<file path="src/rtl/multicycle_controller.sv">
// multicycle_controller: Moore sequencing FSM stepping one RV32I instruction
// (lw, sw, R-type, addi, beq) through the shared multi-cycle datapath.
module multicycle_controller #(
    parameter int OP_WIDTH = 7,
    parameter int WIDTH    = 2
) (
    input  logic                clk,
    input  logic                rst,
    input  logic [OP_WIDTH-1:0] op,
    input  logic                zero,
    input  logic                mem_ready,
    output logic                pc_write,
    output logic                adr_src,
    output logic                ir_write,
    output logic                mem_write,
    output logic                reg_write,
    output logic [WIDTH-1:0]    result_src,
    output logic [WIDTH-1:0]    alu_src_a,
    output logic [WIDTH-1:0]    alu_src_b,
    output logic [WIDTH-1:0]    imm_src,
    output logic [WIDTH-1:0]    alu_op,
    output logic                illegal_op,
    output logic                instr_done,
    output logic [3:0]          state_o
);
    typedef enum logic [3:0] {
        FETCH     = 4'd0,
        DECODE    = 4'd1,
        MEM_ADR   = 4'd2,
        MEM_READ  = 4'd3,
        MEM_WB    = 4'd4,
        MEM_WRITE = 4'd5,
        EXEC_R    = 4'd6,
        ALU_WB    = 4'd7,
        EXEC_I    = 4'd8,
        BEQ       = 4'd9
    } state_e;

    localparam logic [OP_WIDTH-1:0] OP_LW   = OP_WIDTH'(7'b0000011);
    localparam logic [OP_WIDTH-1:0] OP_SW   = OP_WIDTH'(7'b0100011);
    localparam logic [OP_WIDTH-1:0] OP_RT   = OP_WIDTH'(7'b0110011);
    localparam logic [OP_WIDTH-1:0] OP_ADDI = OP_WIDTH'(7'b0010011);
    localparam logic [OP_WIDTH-1:0] OP_BEQ  = OP_WIDTH'(7'b1100011);

    state_e state_q, state_d;

    logic is_lw, is_sw, is_rt, is_addi, is_beq, is_legal;
    logic pc_write_s, ir_write_s, mem_write_s, reg_write_s, illegal_s, done_s;

    assign is_lw    = (op == OP_LW);
    assign is_sw    = (op == OP_SW);
    assign is_rt    = (op == OP_RT);
    assign is_addi  = (op == OP_ADDI);
    assign is_beq   = (op == OP_BEQ);
    assign is_legal = is_lw | is_sw | is_rt | is_addi | is_beq;

    assign imm_src = is_sw ? WIDTH'(1) : is_beq ? WIDTH'(2) : WIDTH'(0);

    always_ff @(posedge clk) begin
        state_q <= rst ? FETCH : state_d;
    end

    always_comb begin
        state_d = FETCH;
        case (state_q)
            FETCH:     state_d = mem_ready ? DECODE : FETCH;
            DECODE:    state_d = (is_lw | is_sw) ? MEM_ADR :
                                 is_rt           ? EXEC_R  :
                                 is_addi         ? EXEC_I  :
                                 is_beq          ? BEQ     : FETCH;
            MEM_ADR:   state_d = is_lw ? MEM_READ : MEM_WRITE;
            MEM_READ:  state_d = mem_ready ? MEM_WB : MEM_READ;
            MEM_WRITE: state_d = mem_ready ? FETCH : MEM_WRITE;
            EXEC_R:    state_d = ALU_WB;
            EXEC_I:    state_d = ALU_WB;
            default:   state_d = FETCH;
        endcase
    end

    // Datapath selects follow the state alone; enables are gated by rst below.
    always_comb begin
        pc_write_s  = 1'b0;
        adr_src     = 1'b0;
        ir_write_s  = 1'b0;
        mem_write_s = 1'b0;
        reg_write_s = 1'b0;
        result_src  = WIDTH'(0);
        alu_src_a   = WIDTH'(0);
        alu_src_b   = WIDTH'(0);
        alu_op      = WIDTH'(0);
        illegal_s   = 1'b0;
        done_s      = 1'b0;
        case (state_q)
            FETCH: begin
                alu_src_b  = WIDTH'(2);
                result_src = WIDTH'(2);
                pc_write_s = mem_ready;
                ir_write_s = mem_ready;
            end
            DECODE: begin
                alu_src_a = WIDTH'(1);
                alu_src_b = WIDTH'(1);
                illegal_s = ~is_legal;
                done_s    = ~is_legal;
            end
            MEM_ADR: begin
                alu_src_a = WIDTH'(2);
                alu_src_b = WIDTH'(1);
            end
            MEM_READ: adr_src = 1'b1;
            MEM_WB: begin
                result_src  = WIDTH'(1);
                reg_write_s = 1'b1;
                done_s      = 1'b1;
            end
            MEM_WRITE: begin
                adr_src     = 1'b1;
                mem_write_s = 1'b1;
                done_s      = mem_ready;
            end
            EXEC_R: begin
                alu_src_a = WIDTH'(2);
                alu_op    = WIDTH'(2);
            end
            ALU_WB: begin
                reg_write_s = 1'b1;
                done_s      = 1'b1;
            end
            EXEC_I: begin
                alu_src_a = WIDTH'(2);
                alu_src_b = WIDTH'(1);
                alu_op    = WIDTH'(2);
            end
            BEQ: begin
                alu_src_a  = WIDTH'(2);
                alu_op     = WIDTH'(1);
                pc_write_s = zero;
                done_s     = 1'b1;
            end
            default: ;
        endcase
    end

    assign pc_write   = ~rst & pc_write_s;
    assign ir_write   = ~rst & ir_write_s;
    assign mem_write  = ~rst & mem_write_s;
    assign reg_write  = ~rst & reg_write_s;
    assign illegal_op = ~rst & illegal_s;
    assign instr_done = ~rst & done_s;
    assign state_o    = rst ? 4'd0 : state_q;
endmodule

</file>
<file path="config.mk">
export PLATFORM = ihp-sg13g2
export DESIGN_NAME = multicycle_controller
export DESIGN_NICKNAME = d
export VERILOG_FILES = /design/src/rtl/multicycle_controller.sv
export SDC_FILE = /design/constraint.sdc
export NUM_CORES = 1
export LEC_CHECK = 0
export ABC_AREA = 1
export BUFFER_PORTS_ARGS = -buffer_cell sg13g2_buf_2
export CELL_PAD_IN_SITES_DETAIL_PLACEMENT = 0
export CELL_PAD_IN_SITES_GLOBAL_PLACEMENT = 1
export CORE_AREA = 18 18 81 84
export DETAILED_ROUTE_END_ITERATION = 10
export DIE_AREA = 0 0 99 102
export PLACE_DENSITY_LB_ADDON = 0.1
export SLEW_MARGIN = 30
export SYNTH_ARGS = -nofsm -noshare
export SYNTH_HDL_FRONTEND = slang
export SYNTH_SLANG_ARGS = --single-unit
</file>
<file path="constraint.sdc">
create_clock -name clk -period 1.5 [get_ports clk]
set_clock_uncertainty 0.2 [all_clocks]
set_input_delay 0.3 -clock clk [delete_from_list [all_inputs] [get_ports clk]]
set_output_delay 0.3 -clock clk [all_outputs]
set_load 0.005 [all_outputs]
</file>
<file path="ihp-sg13g2_excerpts/config.mk">
# Some lines of ihp-sg13g2/config.mk
# The design's config.mk overrides what is set with ?=.
export DONT_USE_CELLS += \
sg13g2_lgcp_1 \
sg13g2_sighold \
sg13g2_slgcp_1 \
sg13g2_dfrbp_2
export CORE_MARGIN ?= 17.5
export PLACE_DENSITY ?= 0.65
export MIN_ROUTING_LAYER    ?= Metal2
export MAX_ROUTING_LAYER    ?= Metal5
</file>
<file path="ihp-sg13g2_excerpts/tech.lef">
# Some lines of ihp-sg13g2/lef/sg13g2_tech.lef
LAYER Metal1
  TYPE ROUTING ;
  DIRECTION HORIZONTAL ;
  PITCH 0.42 ;
  WIDTH 0.16 ;
END Metal1
LAYER Metal2
  TYPE ROUTING ;
  DIRECTION VERTICAL ;
  PITCH 0.48 ;
  WIDTH 0.20 ;
END Metal2
LAYER Metal3
  TYPE ROUTING ;
  DIRECTION HORIZONTAL ;
  PITCH 0.42 ;
  WIDTH 0.20 ;
END Metal3
LAYER Metal4
  TYPE ROUTING ;
  DIRECTION VERTICAL ;
  PITCH 0.48 ;
  WIDTH 0.20 ;
END Metal4
LAYER Metal5
  TYPE ROUTING ;
  DIRECTION HORIZONTAL ;
  PITCH 0.42 ;
  WIDTH 0.20 ;
END Metal5
# Some lines of ihp-sg13g2/lef/sg13g2_stdcell.lef
SITE CoreSite
  CLASS CORE ;
  SIZE 0.48 BY 3.78 ;
END CoreSite
</file>
<file path="ihp-sg13g2_excerpts/setRC.tcl">
# Some lines of ihp-sg13g2/setRC.tcl
# Resistance in kohm and capacitance in pF, per um of wire. Final timing uses extracted values instead.
set_layer_rc -layer Metal2 -resistance 2.53519E-03 -capacitance 1.69121E-04
set_layer_rc -layer Metal3 -resistance 1.54329E-03 -capacitance 1.82832E-04
set_layer_rc -layer Metal4 -resistance 6.31424E-04 -capacitance 1.66454E-04
set_layer_rc -layer Metal5 -resistance 6.84051E-04 -capacitance 8.57431E-05
set_wire_rc -signal -resistance 2.07259E-03 -capacitance 1.73072E-04
set_wire_rc -clock -resistance 2.48603E-03 -capacitance 1.44812E-04
</file>
<file path="ihp-sg13g2_excerpts/cells.lib">
/* Excerpt of the cell library that the flow read, with its values unchanged. Cells: for some kinds
   of gate, the type with the most instances after synthesis of the first run. Some cells of the
   worst setup path after layout of the first run are included. Some of that path's arcs have their
   delay table, in full. Further tables are examples, with their first few index points only. Other
   cells, attributes and tables are omitted. */
/* ihp-sg13g2/lib/sg13g2_stdcell_typ_1p20V_25C.lib */
library (sg13g2_stdcell_typ_1p20V_25C) {
  delay_model : table_lookup;
  capacitive_load_unit (1,pf);
  leakage_power_unit : "1pW";
  time_unit : "1ns";
  voltage_unit : "1V";
  nom_temperature : 25;
  nom_voltage : 1.2;
  operating_conditions (sg13g2_stdcell_typ_1p20V_25C) {
    process : 1;
    temperature : 25;
    voltage : 1.2;
  }
  power_lut_template (POWER_7x7ds1) {
    variable_1 : input_transition_time;
    variable_2 : total_output_net_capacitance;
  }
  lu_table_template (TIMING_DELAY_7x7ds1) {
    variable_1 : input_net_transition;
    variable_2 : total_output_net_capacitance;
  }
  cell (sg13g2_inv_1) {
    area : 5.4432;
    cell_leakage_power : 63.0032;
    pin (Y) {
      direction : "output";
      function : "!(A)";
    }
    pin (A) {
      direction : "input";
      capacitance : 0.00286745;
      rise_capacitance : 0.0029192;
      fall_capacitance : 0.00281571;
    }
  }
  cell (sg13g2_inv_2) {
    area : 7.2576;
    pin (Y) {
      direction : "output";
      function : "!(A)";
      timing () {
        related_pin : "A";
        timing_sense : negative_unate;
        timing_type : combinational;
        cell_fall (TIMING_DELAY_7x7ds1) {
          index_1 ("0.0186, 0.0966, 0.174, 0.3294, 0.6408, 1.263, 2.5074");
          index_2 ("0.001, 0.0468, 0.078, 0.1296, 0.216, 0.36, 0.6");
          values ( \
            "0.0173028, 0.0716669, 0.106156, 0.163123, 0.258475, 0.417396, 0.68226", \
            "0.0342181, 0.117249, 0.15504, 0.213225, 0.308645, 0.46743, 0.732307", \
            "0.0429622, 0.15119, 0.195612, 0.259395, 0.357625, 0.516723, 0.781222", \
            "0.0539328, 0.201876, 0.259013, 0.336465, 0.4471, 0.613105, 0.878538", \
            "0.0687964, 0.27678, 0.354385, 0.456963, 0.594909, 0.787725, 1.07158", \
            "0.0883517, 0.380479, 0.491683, 0.632519, 0.819937, 1.06572, 1.40555", \
            "0.113438, 0.515765, 0.676644, 0.88139, 1.14059, 1.48104, 1.92428" \
          );
        }
      }
    }
    pin (A) {
      direction : "input";
      capacitance : 0.00567488;
      rise_capacitance : 0.0057764;
      fall_capacitance : 0.00557335;
    }
  }
  cell (sg13g2_nand2_1) {
    area : 7.2576;
    cell_leakage_power : 81.2456;
    pin (Y) {
      direction : "output";
      function : "!(A*B)";
      timing () {
        related_pin : "A";
        timing_sense : negative_unate;
        timing_type : combinational;
        cell_fall (TIMING_DELAY_7x7ds1) {
          index_1 ("0.0186, 0.0966, 0.174, 0.3294, 0.6408, 1.263, 2.5074");
          index_2 ("0.001, 0.0234, 0.039, 0.0648, 0.108, 0.18, 0.3");
          values ( \
            "0.0301493, 0.124142, 0.187883, 0.29313, 0.469409, 0.762919, 1.25192", \
            "0.0529312, 0.165599, 0.230177, 0.335584, 0.511926, 0.805905, 1.2946", \
            "0.0657727, 0.201198, 0.27019, 0.377409, 0.55381, 0.84744, 1.33675", \
            "0.083334, 0.257155, 0.338092, 0.455491, 0.636576, 0.930417, 1.41947", \
            "0.108238, 0.339725, 0.442995, 0.58445, 0.789091, 1.09727, 1.58804", \
            "0.142924, 0.458353, 0.594399, 0.778627, 1.03151, 1.38982, 1.91688", \
            "0.191579, 0.617376, 0.80621, 1.05328, 1.38733, 1.84044, 2.47157" \
          );
        }
      }
      internal_power () {
        related_pin : "B";
        rise_power (POWER_7x7ds1) {
          index_1 ("0.0186, 0.0966, 0.174");
          index_2 ("0.001, 0.0234, 0.039");
          values ( \
            "0.00191815, 0.00206323, 0.00203896", \
            "0.00176814, 0.00192937, 0.00193448", \
            "0.00188254, 0.00186873, 0.00190522" \
          );
        }
      }
    }
    pin (A) {
      direction : "input";
      capacitance : 0.00288593;
      rise_capacitance : 0.00292764;
      fall_capacitance : 0.00284422;
    }
    pin (B) {
      direction : "input";
      capacitance : 0.00297812;
      rise_capacitance : 0.00309603;
      fall_capacitance : 0.0028602;
    }
  }
  cell (sg13g2_nor2_1) {
    area : 7.2576;
    pin (Y) {
      direction : "output";
      function : "!(A+B)";
      timing () {
        related_pin : "B";
        timing_sense : negative_unate;
        timing_type : combinational;
        cell_rise (TIMING_DELAY_7x7ds1) {
          index_1 ("0.0186, 0.0966, 0.174, 0.3294, 0.6408, 1.263, 2.5074");
          index_2 ("0.001, 0.0234, 0.039, 0.0648, 0.108, 0.18, 0.3");
          values ( \
            "0.0354437, 0.167884, 0.257977, 0.406183, 0.654438, 1.06774, 1.75696", \
            "0.0583183, 0.203188, 0.293381, 0.442158, 0.690831, 1.10461, 1.79402", \
            "0.0706742, 0.236449, 0.327929, 0.476635, 0.725244, 1.14, 1.82824", \
            "0.0875366, 0.294866, 0.395804, 0.54924, 0.798443, 1.21217, 1.90141", \
            "0.110238, 0.382659, 0.507416, 0.682432, 0.944948, 1.36212, 2.05097", \
            "0.139966, 0.503209, 0.664244, 0.885028, 1.19355, 1.64636, 2.34522", \
            "0.178398, 0.659607, 0.878351, 1.16965, 1.5666, 2.11326, 2.89652" \
          );
        }
      }
    }
    pin (A) {
      direction : "input";
      capacitance : 0.00304068;
      rise_capacitance : 0.00301218;
      fall_capacitance : 0.00306918;
    }
    pin (B) {
      direction : "input";
      capacitance : 0.00291906;
      rise_capacitance : 0.00299277;
      fall_capacitance : 0.00284534;
    }
  }
  cell (sg13g2_nor2_2) {
    area : 10.8864;
    cell_leakage_power : 165.861;
    pin (Y) {
      direction : "output";
      function : "!(A+B)";
      internal_power () {
        related_pin : "B";
        rise_power (POWER_7x7ds1) {
          index_1 ("0.0186, 0.0966");
          index_2 ("0.001, 0.0234");
          values ( \
            "0.00430898, 0.00512855", \
            "0.00426002, 0.00455187" \
          );
        }
      }
    }
    pin (A) {
      direction : "input";
      capacitance : 0.00580332;
      rise_capacitance : 0.0057576;
      fall_capacitance : 0.00584904;
    }
    pin (B) {
      direction : "input";
      capacitance : 0.00560432;
      rise_capacitance : 0.00575112;
      fall_capacitance : 0.00545751;
    }
  }
}
</file>
# [The excerpt's cells in the synthesized netlist of the first run]
[synth_cells_by_type] cell_type="nand2_1" n=15 total_area_um2=108.9
[synth_cells_by_type] cell_type="nor2_2" n=13 total_area_um2=141.5
[synth_cells_by_type] cell_type="nor2_1" n=11 total_area_um2=79.8
[synth_cells_by_type] cell_type="inv_1" n=9 total_area_um2=49.0
[synth_cells_by_type] cell_type="inv_2" n=5 total_area_um2=36.3
[synth_cells_by_type] cell_type="types not in the excerpt (18)" n=46 total_area_um2=611.5
[synth_cells_by_type] cell_type="all cells" n=99 total_area_um2=1027.0

# [Worst setup path after layout of the first run, arc by arc]
# Loads are pin plus wire capacitance. Wire resistance can move a delay away from a plain table lookup.
[layout_launch] kind="reg-to-output" launch_clock_arrival_ns=0.1311
[layout_arcs] cell_type="dfrbpq_1" arc="CLK -> Q" edge_in_out="rise -> rise" wire_delay_in_ns=0.0000 input_slew_ns=0.0277 fanout=3 load_pF=0.0198 arc_delay_ns=0.2155
[layout_arcs] cell_type="inv_2" arc="A -> Y" edge_in_out="rise -> fall" wire_delay_in_ns=0.0002 input_slew_ns=0.0878 fanout=3 load_pF=0.0153 arc_delay_ns=0.0571
[layout_arcs] cell_type="nor2_1" arc="B -> Y" edge_in_out="fall -> rise" wire_delay_in_ns=0.0001 input_slew_ns=0.0403 fanout=2 load_pF=0.0088 arc_delay_ns=0.0890
[layout_arcs] cell_type="nand2_1" arc="A -> Y" edge_in_out="rise -> fall" wire_delay_in_ns=0.0001 input_slew_ns=0.0902 fanout=3 load_pF=0.0110 arc_delay_ns=0.1006
[layout_arcs] cell_type="a21oi_1" arc="B1 -> Y" edge_in_out="fall -> rise" wire_delay_in_ns=0.0001 input_slew_ns=0.0821 fanout=2 load_pF=0.0085 arc_delay_ns=0.1133
[layout_arcs] cell_type="nor3_1" arc="A -> Y" edge_in_out="rise -> fall" wire_delay_in_ns=0.0000 input_slew_ns=0.1010 fanout=1 load_pF=0.0083 arc_delay_ns=0.0821
[layout_arcs] cell_type="o21ai_1" arc="B1 -> Y" edge_in_out="fall -> rise" wire_delay_in_ns=0.0001 input_slew_ns=0.0537 fanout=1 load_pF=0.0034 arc_delay_ns=0.0462
[layout_arcs] cell_type="buf_2" arc="A -> X" edge_in_out="rise -> rise" wire_delay_in_ns=0.0000 input_slew_ns=0.0773 fanout=1 load_pF=0.0078 arc_delay_ns=0.0947
[layout_capture] arrival_time_ns=0.9303 required_time_ns=1.0000 slack_ns=0.0697

==> flow_summary.toml, run 1 <==
[final_layout]
drive_above_1_share = 0.4823
final_cells = 141
final-seq-area_sq_um = 201.4
antennaDiodeCount = 0
nNetsFinal = 154
multi_input_comb_area_sq_um = 705.8
syn_to_final_growth_pct = 37.28
stdcell_area_sq_um = 1410
top_register = "state_q"
top_regs = "state_q (4)"
largest_register_ffs = 4
num-fill-cells = 306

[floorplanning]
core_sq_um = 4010
fp-row-count = 17
die_x_um = 99
design.die.area_sq_um = 10100
n_tap_cell = 0
die_y_um = 102
start_util = 0.2561
io_pins = 32

[clock_network]
cts_buffers = 3
cts_tree = "built"
clockBufferDepth = 2
clkTransAtPathRegs_ns = 0.03
htree_levels = 1
ctsHoldBuffers = 0
root_buffer = "buf_2"
clk_latency_ns = 0.13
cts.sinks = 4

[detailed_routing]
metal4_length_um = 3
wl_metal3_um = 1321
postRouteAntennaNets = 0
drt_wl_total_um = 2682
dr_total_vias = 691
wl_per_cell_um = 19.02
wl_metal2_um = 1357
vias_per_cell = 4.901
drcViolationCount = 0
drtIter0Drc = 66
drt_first_pass_iters = 4

[timing]
fin_crit_ns = 1.430
max_freq_mhz = 699.2
finalHoldViolations = 0
final.setup.tns_ns = 0
rsz0062_at_grt = "true"
slew_headroom = 0.9368
drv_slew = 0
final.setup.worst_slack_ns = 0.06971
worst_pin_slew_ns = 0.1584
drv_fanout = 0
finalCritPeriodShare = 0.9535
setup_viol = 0

[global_routing]
grt_pass1_wl_um = 4327
grt_max_degree = 8
grt_pass1_vias = 772
antenna_found_initial = 0
grt_busiest_layer = "Metal2"
metal2_usage = 0.08933
overflow = 0
gr-usage-metal4 = 0
gr-usage-all-layers = 0.03817
grtUsagemetal3 = 0.06540

[logic_synthesis]
yosys-top-cells-area = "dfrbpq_1 19%, nor2_2 14%, nand2_1 11%, nand3_1 8.8%, nor2_1 7.8%"
synth_top_area_cell = "dfrbpq_1"
syn-instance-count = 99
yosys-top-cells-count = "15 x nand2_1, 13 x nor2_2, 11 x nor2_1, 10 x nand3_1, 9 x inv_1"
synth_most_common_cell = "nand2_1"
synthDominantCellAreaShare = 0.1908
synth_ff_type = "dfrbpq_1"
synth_area_sq_um = 1027
syn_area_per_cell_sq_um = 10.37
synth_cell_types = 23
ys_ff_latch = 4
yosysSeqAreaShare = 0.1908
ys_warn_count = 1

[placement]
hpwl_um = 2300
post_dp_cell_area_sq_um = 1330
dp_cells = 132
dp_slack_ns = 0.09684
place.gp.congestion = 0.4902
port_buffers = 31

[run]
maxCapViolations = 0

[critical_path]
worstSetupPathType = "flop to output pin"
cp_max_fo = 3
cp.required_ns = 1.00
reg2reg_depth = 9
worstSetupStartpoint = "state_q[2]$_SDFF_PP0_"
rr_startpoint = "state_q[1]$_SDFF_PP0_"
rrSetupSlack_ns = 0.40
end_kind = "output pin"
slowest_stage = "dfrbpq_1"
slowest_delay_ns = 0.22
r2r_end = "state_q[1]$_SDFF_PP0_"
worstPathArrival_ns = 0.93
endpoint = "instr_done"
start_kind = "flop"
crit_chain = "inv_2 > nor2_1 > nand2_1 > a21oi_1 > nor3_1 > o21ai_1 > buf_2"

[power]
finalPower_w = 0.0002709
power.density_nw_per_um2 = 192.2
p_leak_nw = 163.4
irDropWorstVdd_uv = 1201

[min_path]
min_path_type = "input port to flop"

[outcome]
status = "completed"
[cells in the final DEF, fill, tap and decap left out, drive strengths merged, types with 2 or more instances in the layout]
| master | n |
|---|---|
| a21oi | 3 |
| buf | 41 |
| dfrbpq | 4 |
| inv | 16 |
| nand2 | 21 |
| nand2b | 2 |
| nand3 | 10 |
| nor2 | 24 |
| nor2b | 5 |
| nor3 | 5 |
| o21ai | 2 |
| tiehi | 4 |
[critical path, delay by kind of cell (launching register included)]
kind / cells / cell delay (ns)
AND/OR/NAND/NOR: 3 / 0.27
flip-flops: 1 / 0.22
AO/OA/AOI/OAI: 2 / 0.16
buffers and inverters: 2 / 0.15
[metal layers]
layer,up-vias,part of all wire
Metal1,389,-
Metal2,300,0.51
Metal3,2,0.49
Metal4,0,0.0011
Metal5,-,0
[worst min-delay path by stage]
| stage | from | end | slack, ns | cells past startpoint |
|---|---|---|---|---|
| after global placement | state_q[0]$_SDFF_PP0_ | state_q[3]$_SDFF_PP0_ | 0.30 | 5 |
| after floorplan | rst | state_q[0]$_SDFF_PP0_ | 0.22 | 2 |
| after detailed placement | state_q[0]$_SDFF_PP0_ | state_q[3]$_SDFF_PP0_ | 0.30 | 5 |
| after CTS | op[6] | state_q[1]$_SDFF_PP0_ | 0.21 | 4 |
| after global routing | op[6] | state_q[1]$_SDFF_PP0_ | 0.23 | 4 |
| final | op[6] | state_q[1]$_SDFF_PP0_ | 0.21 | 4 |
[cell families after synthesis]
family | share of synthesized area
AND/OR/NAND/NOR | 0.6219
buffers and inverters | 0.1184
AO/OA/AOI/OAI | 0.06184
flip-flops | 0.1908
other | 0.007067
[report_power, final]
part	internal, W	total (W)	switching [W]
Clock	0.0000389	0.0000638	0.0000248
Combinational	0.0000275	0.0000587	0.0000312
Sequential	0.000147	0.000148	0.00000105
Total	0.000214	0.000271	0.0000570
[area by class of cell]
cell class / count / area share
Timing Repair Buffer: 38 / 0.2407
Sequential cell: 4 / 0.1429
Inverter: 16 / 0.07593
Multi-Input combinational cell: 76 / 0.5006
Clock buffer: 3 / 0.01931
Tie cell: 4 / 0.02059
[through the flow]
stage,utilization,hold slack (ns)
2_1_floorplan,-,0.2192
5_1_grt,0.3516,0.2338
4_1_cts,0.3385,0.2078
3_5_place_dp,0.3317,0.2989
6_report,0.3516,0.2070
3_3_place_gp,0.3317,0.3022
[what timing repair did]
action                     CTS  global route
setup endpoints to repair    1             3
cloned                       0             0
resized for setup            0             4
setup buffers                0             6
pin swaps                    1             3
Power figures use the tool's default switching activity.
==> run 2: changes to the inputs <==
Settings changed: RECOVER_POWER set to 100.
==> flow_summary.toml, run 2 (same netlist as run 1, synthesis figures left out) <==
[outcome]
status = "completed"

[floorplanning]
fp-row-count = 17
n_tap_cell = 0
io_pins = 32
start_util = 0.2561
die_y_um = 102
core_sq_um = 4010
design.die.area_sq_um = 10100
die_x_um = 99

[final_layout]
fin_util = 0.3466
num-fill-cells = 310
final_cell_mix = "31 x buf_2, 15 x nand2_1, 14 x nor2_2"
final_cells = 141
top_register = "state_q"
drive_above_1_share = 0.4468
antennaDiodeCount = 0
top_regs = "state_q (4)"
largest_register_ffs = 4
layout_commonest_cell = "buf_2"
syn_to_final_growth_pct = 35.34
nNetsFinal = 154

[power]
irDropWorstVdd_uv = 1827
power.density_nw_per_um2 = 193.8
finalPower_w = 0.0002693
p_leak_nw = 163.6

[critical_path]
r2r_end = "state_q[2]$_SDFF_PP0_"
rr_startpoint = "state_q[1]$_SDFF_PP0_"
rrSetupSlack_ns = 0.38
end_kind = "output pin"
cp_max_fo = 7
worstSetupPathType = "input port to output pin"
start_kind = "input port"
cp.required_ns = 1.00
reg2reg_depth = 7
worstPathArrival_ns = 0.94

[timing]
drv_fanout = 0
fin_crit_ns = 1.440
slew_headroom = 0.9238
final.setup.worst_slack_ns = 0.05956
worst_pin_slew_ns = 0.1910
drv_slew = 0
setup_viol = 0
max_freq_mhz = 694.2
finalHoldViolations = 0
rsz0062_at_grt = "true"
finalCritPeriodShare = 0.9603

[min_path]
hold_path_depth = 4
holdPathEnd = "state_q[1]$_SDFF_PP0_"
min_path_type = "input port to flop"
hp-start = "op[6]"

[clock_network]
root_buffer = "buf_2"
ctsHoldBuffers = 0
htree_levels = 1
clkTransAtPathRegs_ns = 0.03
cts_tree = "built"
cts_buffers = 3
cts.sinks = 4
clockBufferDepth = 2
clk_latency_ns = 0.13

[detailed_routing]
postRouteAntennaNets = 0
dr_total_vias = 688
drcViolationCount = 0
drtIter0Drc = 43
drt_first_pass_iters = 4
wl_per_cell_um = 18.91
drt_wl_total_um = 2667
vias_per_cell = 4.879

[run]
maxCapViolations = 0

[global_routing]
overflow = 0
grt_pass1_wl_um = 4327
grt_max_degree = 8
antenna_found_initial = 0
grt_pass1_vias = 772
gr-usage-all-layers = 0.03817

[placement]
place.gp.congestion = 0.4902
hpwl_um = 2300
port_buffers = 31
dp_slack_ns = 0.09684
dp_cells = 132
[run 2: worst max path at each step]
stage	from	endpoint	cells after the start
after floorplan	op[0]	instr_done	7
after global placement	op[0]	instr_done	9
after detailed placement	op[0]	instr_done	9
after CTS	state_q[3]$_SDFF_PP0_	instr_done	6
after global routing	state_q[0]$_SDFF_PP0_	instr_done	8
final	rst	instr_done	6
[run 2: metal layers]
| metal | wire (um) | share of wire | track usage | vias to the layer above |
|---|---|---|---|---|
| Metal5 | 0 | 0 | 0 | - |
| Metal4 | 5 | 0.0019 | 0 | 0 |
| Metal2 | 1341 | 0.50 | 0.08933 | 297 |
| Metal3 | 1319 | 0.49 | 0.06540 | 2 |
| Metal1 | - | - | - | 389 |
[run 2: final cells by class]
class	count	area (sq um)	area share
multi-input cells	76	698.5	0.5026
repair buffers	38	326.6	0.2350
flip-flops and latches	4	201.4	0.1449
inverters	16	107.1	0.07702
tie cells	4	29.03	0.02089
clock buffers	3	27.22	0.01958
[run 2: critical path, cell delays in order]
cell	delay, ns
buf_2	0.06
buf_1	0.18
nor2_2	0.09
nor3_1	0.15
o21ai_1	0.07
buf_2	0.09
[run 2: what timing repair did]
action	4_1_cts	5_1_grt
gates cloned	0	0
pin swaps	1	3
setup endpoints to repair	1	3
gates resized for setup	0	4
setup buffers	0	6
[run 2: stage by stage]
stage / area [sq um] / setup TNS (ns) / hold slack (ns)
floorplan: 1049 / 0 / 0.2192
global placement: 1330 / 0 / 0.3022
detailed placement: 1330 / 0 / 0.2989
CTS: 1357 / 0 / 0.2078
global route: 1390 / -0.01194 / 0.2338
finish: 1390 / 0 / 0.2069
[run 2: where the power goes]
| group | total, W | internal, W | switching [W] |
|---|---|---|---|
| clock network | 0.0000639 | 0.0000389 | 0.0000248 |
| registers | 0.000148 | 0.000147 | 0.00000105 |
| logic | 0.0000571 | 0.0000260 | 0.0000310 |
| total | 0.000269 | 0.000212 | 0.0000569 |
==> run 3: changes to the inputs <==
Settings changed: BUFFER_PORTS_ARGS -buffer_cell sg13g2_buf_2 to -buffer_cell sg13g2_buf_1.
==> flow_summary.toml, run 3 (same netlist as run 1, synthesis figures left out) <==
[outcome]
status = "completed"

[floorplanning]
design.die.area_sq_um = 10100
io_pins = 32
core_sq_um = 4010
die_x_um = 99
die_y_um = 102
fp-row-count = 17
n_tap_cell = 0
start_util = 0.2561

[clock_network]
cts_tree = "built"
root_buffer = "buf_2"
clkTransAtPathRegs_ns = 0.03
clk_latency_ns = 0.14
clockBufferDepth = 2
cts_buffers = 3
cts.sinks = 4
htree_levels = 1

[final_layout]
largest_register_ffs = 4
final-seq-area_sq_um = 197.8
multi_input_comb_area_sq_um = 705.8
num-fill-cells = 311
top_register = "state_q"
nNetsFinal = 155
antennaDiodeCount = 0
drive_above_1_share = 0.2183
layout_commonest_cell = "buf_1"
syn_to_final_growth_pct = 31.09
final_cell_mix = "39 x buf_1, 15 x nand2_1, 12 x nor2_2, 12 x nor2_1, 11 x inv_1"
top_regs = "state_q (4)"

[timing]
final.setup.worst_slack_ns = 0.06284
worst_pin_slew_ns = 0.1421
worst_hold_slack_ns = 0.2338
drv_fanout = 0
finalHoldViolations = 0
max_freq_mhz = 695.8
drv_slew = 0
finalCritPeriodShare = 0.9581
setup_viol = 0
slew_headroom = 0.9433
fin_crit_ns = 1.437

[power]
swShare = 0.2203
pwr-share-clk = 0.247
seqPwrFrac = 0.555
p_leak_nw = 164.8
p_comb_frac = 0.198
power.density_nw_per_um2 = 197.5
power.switching_w = 0.00005859
irDropWorstVdd_uv = 1542
internal_power_w = 0.0002072

[global_routing]
gr-usage-all-layers = 0.03557
grt_pass1_wl_um = 3967
grt_max_degree = 7
grt_pass1_vias = 675
antenna_found_initial = 0
overflow = 0

[placement]
place.gp.congestion = 0.4862
hpwl_um = 2355
dp_slack_ns = 0.08217
port_buffers = 31

[min_path]
hold_path_depth = 4
holdPathEnd = "state_q[1]$_SDFF_PP0_"
min_path_type = "input port to flop"
hp-start = "op[6]"

[critical_path]
cp_max_fo = 4
slowest_stage = "a21oi_1"
worstSetupPathType = "input port to output pin"
start_kind = "input port"
cp.required_ns = 1.00
r2r_end = "state_q[1]$_SDFF_PP0_"
end_kind = "output pin"
reg2reg_depth = 9
slowest_delay_ns = 0.14
rr_startpoint = "state_q[3]$_SDFF_PP0_"
crit_chain = "buf_1 > nor2_1 > nand2_1 > a21oi_1 > nor3_2 > o21ai_1 > buf_1"
cpMostUsedCell = "buf_1"
rrSetupSlack_ns = 0.35
worstPathArrival_ns = 0.94

[detailed_routing]
drt_first_pass_iters = 3
drcViolationCount = 0
dr_total_vias = 701
vias_per_cell = 4.937
drtIter0Drc = 47
postRouteAntennaNets = 0
drt_wl_total_um = 2742
wl_per_cell_um = 19.31

[run]
maxCapViolations = 0
[run 3: how the worst max path moves through the flow]
stage,startpoint,to,cells past startpoint
floorplan,op[0],instr_done,7
global placement,op[0],instr_done,9
detailed placement,op[0],instr_done,9
CTS,state_q[1]$_SDFF_PP0_,instr_done,6
global route,state_q[2]$_SDFF_PP0_,instr_done,7
finish,rst,instr_done,7
[run 3: cell type report]
type	instances	share of cell area
Inverter	16	0.07682
Timing Repair Buffer	39	0.2102
Tie cell	4	0.02156
Clock buffer	3	0.02022
Sequential cell	4	0.1469
Multi-Input combinational cell	76	0.5243
[run 3: metal layers]
layer | vias up | GRT usage | routed length, um
Metal5 | - | 0 | 0
Metal2 | 308 | 0.08651 | 1393
Metal4 | 0 | 0 | 7
Metal1 | 389 | - | -
Metal3 | 4 | 0.05834 | 1341
[run 3: power by group through the flow]
stage                     Sequential, W  Combinational (W)  Clock [W]
after floorplan                0.000149          0.0000278          0
after global placement         0.000149          0.0000507          0
final                          0.000148          0.0000527  0.0000657
after CTS                      0.000147          0.0000511  0.0000667
after detailed placement       0.000149          0.0000510          0
after global routing           0.000148          0.0000595  0.0000715
[run 3: repair_timing]
| item | in CTS | in global routing |
|---|---|---|
| setup buffers | 0 | 7 |
| endpoints found under the setup margin | 0 | 3 |
| hold buffers | 0 | 0 |
| resized for setup | 0 | 3 |
[run 3: critical path, delay by kind of cell]
kind                   cells  cell delay (ns)
AOI/OAI and AO/OA          2             0.18
buffers and inverters      2             0.19
and+or+nand+nor            3             0.27
[run 3: per-stage QoR]
step | std cells | utilization | power (W) | TNS [ns] | cell area [sq um]
after floorplan | 102 | - | 0.0001766 | 0 | 1049
after global placement | 132 | 0.3163 | 0.0001995 | 0 | 1268
after detailed placement | 132 | 0.3163 | 0.0001998 | 0 | 1268
after CTS | 135 | 0.3231 | 0.0002653 | 0 | 1295
after global routing | 142 | 0.3357 | 0.0002785 | -0.01340 | 1346
final | 142 | 0.3357 | 0.0002660 | 0 | 1346
